File: config.mk
export PLATFORM = ihp-sg13g2
export DESIGN_NAME = fc_layer_link
export DESIGN_NICKNAME = d
export VERILOG_FILES = /design/src/rtl/fc_pkg.sv /design/src/rtl/fc_layer_link.sv
export SDC_FILE = /design/constraint.sdc
export NUM_CORES = 1
export LEC_CHECK = 0
export ABC_CLOCK_PERIOD_IN_PS = 1600
export BUFFER_PORTS_ARGS = -buffer_cell sg13g2_buf_2
export CAP_MARGIN = 5
export CORE_MARGIN = 30
export CORE_UTILIZATION = 50
export CTS_CLUSTER_SIZE = 8
export DETAILED_ROUTE_END_ITERATION = 7
export PLACE_DENSITY_LB_ADDON = 0.08
export SYNTH_ARGS = -nofsm -noshare
export SYNTH_HDL_FRONTEND = slang
export SYNTH_SLANG_ARGS = --single-unit
File: constraint.sdc
create_clock -name clk -period 1.6 [get_ports clk]
set_input_delay 0.16 -clock clk [delete_from_list [all_inputs] [get_ports clk]]
set_output_delay 0.16 -clock clk [all_outputs]
set_load 0.02 [all_outputs]
File: src/rtl/fc_pkg.sv
// Shared definitions for the fc_layer pipeline: inter-layer link states and
// frame counter width.
package fc_pkg;

  typedef enum logic [1:0] {
    FILL   = 2'd0,
    LAUNCH = 2'd1,
    ACK    = 2'd2,
    RUN    = 2'd3
  } link_state_t;

  localparam int FRAME_CNT_W = 16;

endpackage

File: src/rtl/fc_layer_link.sv
// Inter-layer link: loads the upstream activation stream into the downstream
// ibuf, launches the downstream layer, and back-pressures upstream while it runs.
module fc_layer_link
  import fc_pkg::*;
#(
  parameter int datatype_size = 8,
  parameter int vec_size      = 500,
  parameter int addr_width    = $clog2(vec_size)
) (
  input  logic                     clk,
  input  logic                     rst,
  input  logic [datatype_size-1:0] i_func_data,
  input  logic                     i_func_valid,
  output logic                     o_busy,
  output logic                     o_ibuf_we,
  output logic [datatype_size-1:0] o_ibuf_wr_data,
  output logic [addr_width-1:0]    o_ibuf_addr,
  output logic                     o_start,
  input  logic                     i_dst_busy,
  output logic                     o_overrun,
  output logic [FRAME_CNT_W-1:0]   o_frames
);

  localparam logic [addr_width-1:0] LAST_IDX = addr_width'(vec_size - 1);

  link_state_t              state_q, state_d;
  logic [addr_width-1:0]    cnt_q, cnt_d;
  logic                     busy_q, busy_d;
  logic                     start_q, start_d;
  logic                     ovr_q, ovr_d;
  logic [FRAME_CNT_W-1:0]   frames_q, frames_d;
  logic                     vld_p0, vld_d;
  logic [datatype_size-1:0] wr_data_p0, wr_data_d;
  logic [addr_width-1:0]    addr_p0, addr_d;

  always_comb begin
    state_d   = state_q;
    cnt_d     = cnt_q;
    busy_d    = busy_q;
    start_d   = 1'b0;
    ovr_d     = ovr_q;
    frames_d  = frames_q;
    vld_d     = 1'b0;
    wr_data_d = wr_data_p0;
    addr_d    = addr_p0;

    // Anything offered while busy is dropped; only the sticky flag records it.
    if (i_func_valid && busy_q) ovr_d = 1'b1;

    unique case (state_q)
      FILL: begin
        if (i_func_valid) begin
          vld_d     = 1'b1;
          wr_data_d = i_func_data;
          addr_d    = cnt_q;
          if (cnt_q == LAST_IDX) begin
            cnt_d   = '0;
            busy_d  = 1'b1;
            state_d = LAUNCH;
          end else begin
            cnt_d = cnt_q + 1'b1;
          end
        end
      end
      LAUNCH: begin
        if (!i_dst_busy) begin
          start_d  = 1'b1;
          frames_d = frames_q + 1'b1;
          state_d  = ACK;
        end
      end
      ACK: begin
        // A busy that rises in the same cycle start is seen is still caught here.
        if (i_dst_busy) state_d = RUN;
      end
      RUN: begin
        if (!i_dst_busy) begin
          busy_d  = 1'b0;
          state_d = FILL;
        end
      end
      default: state_d = FILL;
    endcase
  end

  // Single registered stage: every output leaves a flop.
  always_ff @(posedge clk) begin
    if (rst) begin
      state_q    <= FILL;
      cnt_q      <= '0;
      busy_q     <= 1'b0;
      start_q    <= 1'b0;
      ovr_q      <= 1'b0;
      frames_q   <= '0;
      vld_p0     <= 1'b0;
      wr_data_p0 <= '0;
      addr_p0    <= '0;
    end else begin
      state_q    <= state_d;
      cnt_q      <= cnt_d;
      busy_q     <= busy_d;
      start_q    <= start_d;
      ovr_q      <= ovr_d;
      frames_q   <= frames_d;
      vld_p0     <= vld_d;
      wr_data_p0 <= wr_data_d;
      addr_p0    <= addr_d;
    end
  end

  assign o_busy         = busy_q;
  assign o_start        = start_q;
  assign o_overrun      = ovr_q;
  assign o_frames       = frames_q;
  assign o_ibuf_we      = vld_p0;
  assign o_ibuf_wr_data = wr_data_p0;
  assign o_ibuf_addr    = addr_p0;

endmodule

After elaboration in Yosys (flattened, before gate mapping)
Index checks and enable logic that the tools add are counted.
{"block": "classes", "addsub": 2, "n_eq_ne": 9, "n_mux": 13, "bitwise_logic": 3, "reduce_logical": 9}
{"cell": "adder 16 x 1 -> 16 bit, second input constant", "n": 1}
{"cell": "two-way mux 2 bit", "n": 5}
{"cell": "!= test 2 bit, second input constant", "n": 5}
{"cell": "adder 9 x 1 -> 9 bit, second input constant", "n": 1}
{"cell": "== test 9 bit, second input constant", "n": 1}
{"cell": "two-way mux 9 bit", "n": 1}
{"cell": "one-hot mux 2 bit (4 select lines)", "n": 1}
{"cell": "two-way mux 1 bit", "n": 5}
{"cell": "AND reduction 5 bit", "n": 1}
{"cell": "== test 2 bit, second input constant", "n": 2}
{"cell": "AND reduction 2 bit", "n": 2}
{"cell": "AND reduction 4 bit", "n": 1}
{"cell": "OR reduction 2 bit", "n": 2}
{"cell": "inverter 1 bit", "n": 3}
{"cell": "== test 2 x 1 -> 1 bit, second input constant", "n": 1}
{"cell": "logical NOT 2 bit", "n": 1}
{"cell": "one-hot mux 1 bit (2 select lines)", "n": 1}
{"cell": "nonzero test 2 bit", "n": 1}
{"cell": "logical AND 1 bit", "n": 1}
{"block": "word_totals", "regBits": 48, "out_inout_bits": 37, "wordCells": 45}

Depth between registers and ports, before layout
Gate-level depths: netlist of run 1.
{"block": "logic_depth", "depth_word": 4, "ltp_mapped": 6}

Worst setup path after synthesis of run 1
OpenSTA, ideal clock, no wires.
{"block": "synth_path", "path_type": "reg2reg", "from": "reg frames_q[2] (netlist: o_frames[2])", "to": "reg frames_q[12] (netlist: o_frames[12])", "setup_ns": 0.122, "arrival_time_ns": 1.040, "t_required_ns": 1.478, "slack_ns": 0.439, "path_stages_with_launch": 6, "cell_sequence": "dfrbpq_1 > nor2b_1 > nand4_1 > buf_4 > nor3_2 > mux2_1"}
{"block": "synth_between", "elab_chain_len": 1}
{"element": "from (decl)", "line_no": "fc_layer_link.sv:31", "rtl": "logic [FRAME_CNT_W-1:0] frames_q, frames_d;"}
{"element": "from (signal assigned)", "line_no": "fc_layer_link.sv:104", "rtl": "frames_q <= frames_d;"}
{"element": "adder 16 x 1 -> 16 bit", "line_no": "fc_layer_link.sv:68", "rtl": "frames_d = frames_q + 1'b1;"}
No other way between the ends.
A chain may end at the register's enable or synchronous reset.

Worst setup path in the final report of run 1
{"block": "layout_path", "from": "reg frames_q[2] (netlist: o_frames[2])", "to": "reg frames_q[9] (netlist: o_frames[9])"}
The elaborated chain is that of the path after synthesis.

==> out/metrics.yaml, run 1 <==
outcome:
  outcome: "completed"
timing:
  fin_crit_sh_pct: 80.2
  setup_viol: 0
  relSlewSlack_pct: 86.8
  setup-tns-final_ps: 0
  worst_pin_slew_ps: 332
  drv_slew: 0
  finalHoldViolCount: 0
  skew_ps: 5.02
  min_period_ps: 1280
  fmax_ghz: 0.779
  setup_ws_ps: 316
  drv_fanout: 0
  rsz0062_at_grt: "no"
yosys:
  ys_top_cells_by_area: "dfrbpq_1 (56%), nand2_1 (6.6%), a21oi_1 (5.2%)"
  synthesis.area_per_instance_um2: 17.3
  netlist_area_um2: 4180
  synth_compound_area_share_pct: 7.60
  synth-simple-area-share_pct: 24.0
  synthXorXnorAreaFrac_pct: 4.86
  synth_common_cells: "dfrbpq_1 (48), nand2_1 (38), nor2_1 (27)"
  yosysTopAreaCell: "dfrbpq_1"
  yosys_warnings: 1
  netlist-cell-type-count: 30
  synth_top_area_share_pct: 56.3
  ys.flop_type: "dfrbpq_1"
  synth.area.mux_share_pct: 3.04
  ys_ff_latch: 48
  ys_seq_area_share_pct: 56.3
  synth_comb_area_leader: "simple AND/OR/NAND/NOR gates"
  syn-instance-count: 241
  yosysMostFrequentCell: "dfrbpq_1"
detailed_routing:
  via_per_inst: 5.18
  drtIter0Drc: 102
  drc: 0
  avgRoutedWirePerCell_um: 21.3
  wl_metal3_um: 3370
  wl_um: 7470
  first_pass_iters: 4
  vias: 1817
  ant_nets: 0
  wl_metal2_um: 3970
  wl_metal4_um: 130
finish:
  area_growth_pct: 22.2
  drive_gt1_share_pct: 18.2
  fin_nets: 365
  diodes: 0
  filler_cell_count: 452
worst_setup_path:
  worstPathArrival_ps: 1400
  r2r_end: "o_frames[9]"
  rrSetupSlack_ps: 320
  worst-endpoint-required_ps: 1710
  crit-reg2reg-launch: "o_frames[2]"
  reg2reg_depth: 5
  cp_max_fo: 8
  crit_path_end_kind: "register"
  critPathKind: "register to register"
  cp-start-kind: "register"
cts:
  numCtsBuffers: 9
  cts_resized: 0
  clk_latency_ps: 230
  cts_tree: "done"
  cts_num_sinks: 48
  htreeDepth: 3
  clockRootBuffer: "buf_4"
  cts_setup_buffers: 0
  hold_buffers: 0
  clk_pin_slew_ps: 40
  clockBufferDepth: 2
die:
  start_util_pct: 50.8
  num_rows: 24
  core_um2: 8230
  dieArea_um2: 22900
  taps: 0
  fp.dieH_um: 151
  die_width_um: 151
  ios: 49
pwr:
  seq_power_share_pct: 75.2
  pwr-share-comb_pct: 4.1
  leakagePower_nw: 212
  power.internal_mw: 1.88
  clock_power_share_pct: 20.8
  power_switching_mw: 0.316
  cellPowerDensity_nw_per_um2: 429
  power_switching_share_pct: 14.4
  peakVddDrop_mv: 2.57
grt:
  track_usage_pct: 4.42
  grt_pass1_vias: 1833
  grt_max_degree: 9
  grt_overflow: 0
  grt_pass1_wl_um: 11500
  antenna_found_initial: 0
min_path:
  hold_class: "input port to register"
  hp-start: "rst"
  hold-path-cell-count: 2
  min_to: "o_frames[6]"
placed_design:
  port_buffers: 48
  preCtsSetupSlack_ps: 303
  dp_hpwl_um: 6000
  place.gp.congestion: 0.530
flow_run:
  max-cap-violations: 0
[cells by family (layout without fill, tap and decap cells)]
family	after synthesis	after routing
simple gates	115	115
compound gates	33	33
other cells	1	48
mux	7	7
flops	48	48
buf+inv	23	86
xor+xnor	14	14
[area by class of cell]
class	instances	area [um^2]	area share (%)
Sequential cell	48	2350	46.0
Multi-Input combinational cell	169	1650	32.3
Inverter	10	54.4	1.07
Tie cell	48	348	6.82
Clock buffer	9	131	2.56
Timing Repair Buffer	67	575	11.3
[power groups by stage]
stage | Combinational, mW | Sequential [mW] | Clock [mW]
finish | 0.0892 | 1.65 | 0.455
global route | 0.101 | 1.65 | 0.513
CTS | 0.0890 | 1.65 | 0.475
detailed placement | 0.0888 | 1.67 | 0
global placement | 0.0885 | 1.67 | 0
floorplan | 0.0466 | 1.68 | 0
[worst max-delay path, stage by stage, from the launching register on]
cell and delay [ps]:
dfrbpq_1 200, nor2b_1 150, nand4_1 330, buf_2 210, nor3_2 110, mux2_1 170
[worst max-delay path by stage]
stage / start / to / slack, ps / depth (start not counted)
after CTS: o_frames[2] / o_frames[9] / 290 / 5
after global placement: o_frames[2] / o_frames[9] / 320 / 5
after detailed placement: o_frames[2] / o_frames[9] / 300 / 5
final: o_frames[2] / o_frames[9] / 320 / 5
after floorplan: o_frames[2] / o_frames[12] / 440 / 5
after global routing: o_frames[2] / o_frames[6] / 160 / 6
[per-layer routing]
layer / global-route usage (%) / vias up / part of all wire, %
Metal5: 0 / - / 0
Metal3: 7.05 / 34 / 45
Metal1: - / 1017 / -
Metal2: 11.1 / 766 / 53
Metal4: 0 / 0 / 1.7
[layout by cell type, fill, tap and decap left out, drive strengths merged, types with 3 or more instances in the layout]
| cell | Yosys | final |
|---|---|---|
| nor3 | 9 | 9 |
| tiehi | 1 | 48 |
| nand4 | 6 | 6 |
| nor2 | 28 | 28 |
| nor2b | 8 | 8 |
| mux2 | 7 | 7 |
| buf | 13 | 76 |
| inv | 10 | 10 |
| nor4 | 8 | 8 |
| xor2 | 5 | 5 |
| nand2b | 5 | 5 |
| dfrbpq | 48 | 48 |
| or3 | 3 | 3 |
| nand2 | 38 | 38 |
| xnor2 | 9 | 9 |
| a21oi | 24 | 24 |
| nand3 | 3 | 3 |
| o21ai | 5 | 5 |
[flip-flops by register name, summed over array words and instances (netlist names)]
name	count
o_overrun	1
o_ibuf_wr_data	8
state_q	2
o_frames	16
o_ibuf_addr	9
o_busy	1
o_ibuf_we	1
cnt_q	9
o_start	1
[per-stage QoR]
step	power [mW]	cells	cell area, um^2	hold WS (ps)	util [%]
floorplan	1.72	288	4520	266	-
global placement	1.76	342	4980	282	60.5
detailed placement	1.76	342	4980	289	60.5
CTS	2.21	351	5110	83.2	62.1
global route	2.26	351	5110	75.4	62.1
finish	2.19	351	5110	88.4	62.1
Power figures use the tool's default switching activity.
==> run 2, diff against run 1 <==
ABC_CLOCK_PERIOD_IN_PS = 1050   (was 1600)
clock period = 1.05 ns   (was 1.6 ns; I/O delays follow)
==> out/metrics.yaml, run 2 (synthesized netlist as in run 1, its figures left out) <==
grt:
  track_usage_pct: 4.59
  grt_pass1_wl_um: 12100
  grt_overflow: 0
  antenna_found_initial: 0
  grt_pass1_vias: 1977
  grt_max_degree: 9
detailed_routing:
  first_pass_iters: 4
  highest_layer: "Metal4"
  wl_metal4_um: 100
  drtIter0Drc: 103
  ant_nets: 0
  wl_um: 7780
  vias: 1909
  drc: 0
  avgRoutedWirePerCell_um: 20.1
  wl_metal2_um: 4210
  via_per_inst: 4.92
  wl_metal3_um: 3470
worst_setup_path:
  critical-path-slowest-cell: "dfrbpq_2"
  crit_path_cell_trace: "nor2b_2 > nand4_1 > buf_4 > buf_8 > nor3_2 > mux2_1"
  crit_path_end_kind: "register"
  cp_max_fo: 8
  worstPathArrival_ps: 1150
  critPathKind: "register to register"
  critPathCapture: "o_frames[9]"
  cp-start-kind: "register"
  rrSetupSlack_ps: 10
  critical-path-max-stage-delay_ps: 200
  r2r_end: "o_frames[9]"
  crit-reg2reg-launch: "state_q[0]"
  reg2reg_depth: 6
  crit_start: "state_q[0]"
  worst-endpoint-required_ps: 1170
finish:
  largest_reg_flops: 16
  final_common_cell: "buf_2"
  layout.cells.non_filler: 388
  layout_common_cells: "buf_2 (51), tiehi (48), buf_1 (46), dfrbpq_1 (42), nand2_1 (38)"
  design_area_um2: 5530
  fin_util_pct: 67.2
  seq_area_um2: 2360
  area_growth_pct: 32.4
  multi_input_area_um2: 1720
  diodes: 0
  drive_gt1_share_pct: 22.9
  filler_cell_count: 430
  fin_nets: 395
pwr:
  p_total_mw: 3.45
  cellPowerDensity_nw_per_um2: 624
  leakagePower_nw: 191
  peakVddDrop_mv: 14.1
timing:
  relSlewSlack_pct: 92.5
  fmax_ghz: 0.966
  timing.hold.ws_ps: 40.8
  finalHoldViolCount: 0
  drv_slew: 0
  drv_fanout: 0
  setup_ws_ps: 14.5
  worst_pin_slew_ps: 187
  setup_viol: 0
  min_period_ps: 1040
  setup-tns-final_ps: 0
  skew_ps: 5.83
  rsz0062_at_grt: "yes"
  fin_crit_sh_pct: 98.6
die:
  dieArea_um2: 22900
  num_rows: 24
  ios: 49
  core_um2: 8230
  fp.dieH_um: 151
  die_width_um: 151
  taps: 0
  start_util_pct: 50.8
placed_design:
  place.gp.congestion: 0.520
  port_buffers: 48
  preCtsSetupSlack_ps: -32.7
  dp.cells: 366
  dp_hpwl_um: 6110
  dpl-instance-area_um2: 5210
min_path:
  hold_class: "input port to register"
outcome:
  outcome: "completed"
cts:
  clk_latency_ps: 230
  hold_buffers: 0
  clockRootBuffer: "buf_4"
  htreeDepth: 3
  cts_num_sinks: 48
  clk_pin_slew_ps: 50
  clockBufferDepth: 2
  cts_tree: "done"
  numCtsBuffers: 9
flow_run:
  max-cap-violations: 0
## run 2: cell count changes in the layout (fill, tap and decap cells not counted), sizes merged
cell and change:
buf +37
## run 2: critical path: cells and delay by family (launching register included)
family                 cells  cell delay [ps]
DFF                        1              200
muxes                      1              170
and+or+nand+nor            3              320
buffers and inverters      2              230
## run 2: timing repair
item | CTS | global route
setup buffers | 0 | 6
pin swaps | 2 | 7
hold endpoints to repair | 0 | 0
setup endpoints to repair | 6 | 27
gates cloned | 0 | 0
gates resized for setup | 5 | 8
## run 2: cell type report
| type | count | share of cell area (%) |
|---|---|---|
| Sequential cell | 48 | 42.7 |
| Tie cell | 48 | 6.30 |
| Timing Repair Buffer | 97 | 15.6 |
| Multi-Input combinational cell | 169 | 31.1 |
| Inverter | 10 | 0.984 |
| Clock buffer | 16 | 3.28 |
## run 2: per-layer routing
layer	vias to the layer above	GRT usage (%)
Metal5	-	0
Metal4	0	0
Metal3	12	7.35
Metal2	805	11.5
Metal1	1092	-
## run 2: worst min path at each step
stage	start	end	depth (start not counted)
6_report	i_func_data[5]	o_ibuf_wr_data[5]	3
5_1_grt	i_func_data[2]	o_ibuf_wr_data[2]	3
4_1_cts	i_func_data[5]	o_ibuf_wr_data[5]	3
3_5_place_dp	i_func_data[5]	o_ibuf_wr_data[5]	3
3_3_place_gp	o_overrun	o_overrun	2
2_1_floorplan	i_func_data[0]	o_ibuf_wr_data[0]	2
## run 2: report_power, final
part           total, mW  internal, mW  switching, mW
registers           2.51          2.50         0.0112
clock network      0.801         0.390          0.410
logic              0.145        0.0513         0.0934
total               3.45          2.94          0.515
==> run 3, diff against run 2 <==
CORE_ASPECT_RATIO = 1.4   (was unset)
==> out/metrics.yaml, run 3 (synthesized netlist as in run 1, its figures left out) <==
detailed_routing:
  via_per_inst: 4.93
  drtIter0Drc: 66
  wl_metal3_um: 2910
  ant_nets: 0
  wl_metal2_um: 4760
  first_pass_iters: 4
  vias: 1931
  wl_metal4_um: 187
  drc: 0
  avgRoutedWirePerCell_um: 20.0
  wl_um: 7850
timing:
  rsz0062_at_grt: "yes"
  setup_viol: 0
  drv_slew: 0
  relSlewSlack_pct: 90.1
  finalHoldViolCount: 0
  timing.hold.ws_ps: 34.9
  fin_crit_sh_pct: 96.5
  drv_fanout: 0
  min_period_ps: 1010
  worst_pin_slew_ps: 249
  setup-tns-final_ps: 0
  fmax_ghz: 0.987
  skew_ps: 4.37
pwr:
  clock_power_share_pct: 22.9
  seq_power_share_pct: 72.7
  power_switching_mw: 0.508
  pwr-share-comb_pct: 4.4
  leakagePower_nw: 184
  power.internal_mw: 2.94
  power_switching_share_pct: 14.7
  peakVddDrop_mv: 5.00
  cellPowerDensity_nw_per_um2: 620
die:
  taps: 0
  core_um2: 8130
  die_width_um: 137
  start_util_pct: 51.4
  fp.dieH_um: 168
  dieArea_um2: 23100
  num_rows: 28
  ios: 49
min_path:
  hold_class: "input port to register"
  hp-start: "i_func_data[5]"
  min_to: "o_ibuf_wr_data[5]"
  hold-path-cell-count: 3
worst_setup_path:
  crit_family: "simple AND/OR/NAND/NOR gates"
  cp_max_fo: 4
  worst-endpoint-required_ps: 1170
  critical-path-slowest-cell: "dfrbpq_2"
  critPathKind: "register to register"
  worstPathArrival_ps: 1130
  rrSetupSlack_ps: 40
  critical-path-max-stage-delay_ps: 200
  cp_num_cells: 5
  reg2reg_depth: 5
  crit-reg2reg-launch: "o_frames[8]"
  r2r_end: "o_frames[14]"
  crit_path_end_kind: "register"
  cp-start-kind: "register"
  path_buf_inv: 1
  crit_path_cell_trace: "and3_1 > nand4_1 > buf_2 > nor4_2 > mux2_1"
grt:
  grt_max_degree: 9
  grt_pass1_wl_um: 12300
  grt_overflow: 0
  antenna_found_initial: 0
  gr-usage-metal4_pct: 0
  track_usage_pct: 4.73
  use_metal2_pct: 13.4
  busiest_layer: "Metal2"
  use_metal3_pct: 6.39
  grt_pass1_vias: 1936
placed_design:
  dp.cells: 368
  dp_hpwl_um: 6160
  port_buffers: 48
  place.gp.congestion: 0.490
  dpl-instance-area_um2: 5210
finish:
  diodes: 0
  filler_cell_count: 412
  layout_common_cells: "buf_2 (54), buf_1 (48), tiehi (48), dfrbpq_1 (41), nand2_1 (38)"
  fin_util_pct: 68.5
  fin_nets: 399
  largest_reg_flops: 16
  layout.cells.non_filler: 392
  drive_gt1_share_pct: 23.7
  area_growth_pct: 33.2
  design_area_um2: 5570
  final_common_cell: "buf_2"
cts:
  clk_latency_ps: 230
  clockBufferDepth: 2
  numCtsBuffers: 9
  htreeDepth: 3
  cts_tree: "done"
  clockRootBuffer: "buf_4"
  cts_num_sinks: 48
  clk_pin_slew_ps: 50
outcome:
  outcome: "completed"
flow_run:
  max-cap-violations: 0
[run 3: cell types whose count changed in the layout (fill, tap and decap cells not counted), sizes merged]
| cell | before | now |
|---|---|---|
| buf | 113 | 117 |
[run 3: worst reg2reg max path, stage delays in order, from the launching register on]
cell and delay, ps:
dfrbpq_2 200, and3_1 140, nand4_1 120, buf_2 130, nor4_2 130, mux2_1 180
[run 3: repair_timing]
item,CTS,global route
hold buffers,0,0
gates resized for setup,1,16
gates cloned,0,0
setup buffers,4,4
pin swaps,1,7
endpoints found under the setup margin,5,24
[run 3: layout make-up]
cell class | instances | area [um^2] | area share, %
Inverter | 10 | 54.4 | 0.978
Timing Repair Buffer | 101 | 893 | 16.0
Clock buffer | 16 | 181 | 3.26
Tie cell | 48 | 348 | 6.26
Sequential cell | 48 | 2360 | 42.5
Multi-Input combinational cell | 169 | 1730 | 31.0
[run 3: per-layer routing]
metal,share of wire [%],vias to the layer above
Metal2,61,811
Metal1,-,1097
Metal3,37,23
Metal4,2.4,0
Metal5,0,-
[run 3: worst max-delay path by stage]
stage                              end        start
after CTS                 o_frames[14]  o_frames[8]
after detailed placement  o_frames[14]  o_frames[8]
after floorplan           o_frames[12]   state_q[0]
after global placement        cnt_q[8]   state_q[0]
after global routing       o_frames[6]  o_frames[2]
final                     o_frames[14]  o_frames[8]
[run 3: through the flow]
step / setup WS (ps) / power [mW]
global route: -9.20 / 3.58
global placement: 21.9 / 2.69
detailed placement: -11.8 / 2.69
finish: 36.8 / 3.45
CTS: -29.0 / 3.48
floorplan: -64.6 / 2.62
[run 3: power groups by stage]
stage               clock network [mW]  logic, mW  registers [mW]
floorplan                            0     0.0710            2.55
global placement                     0      0.144            2.54
detailed placement                   0      0.146            2.54
CTS                              0.828      0.150            2.51
global route                     0.906      0.171            2.50
finish                           0.792      0.151            2.51
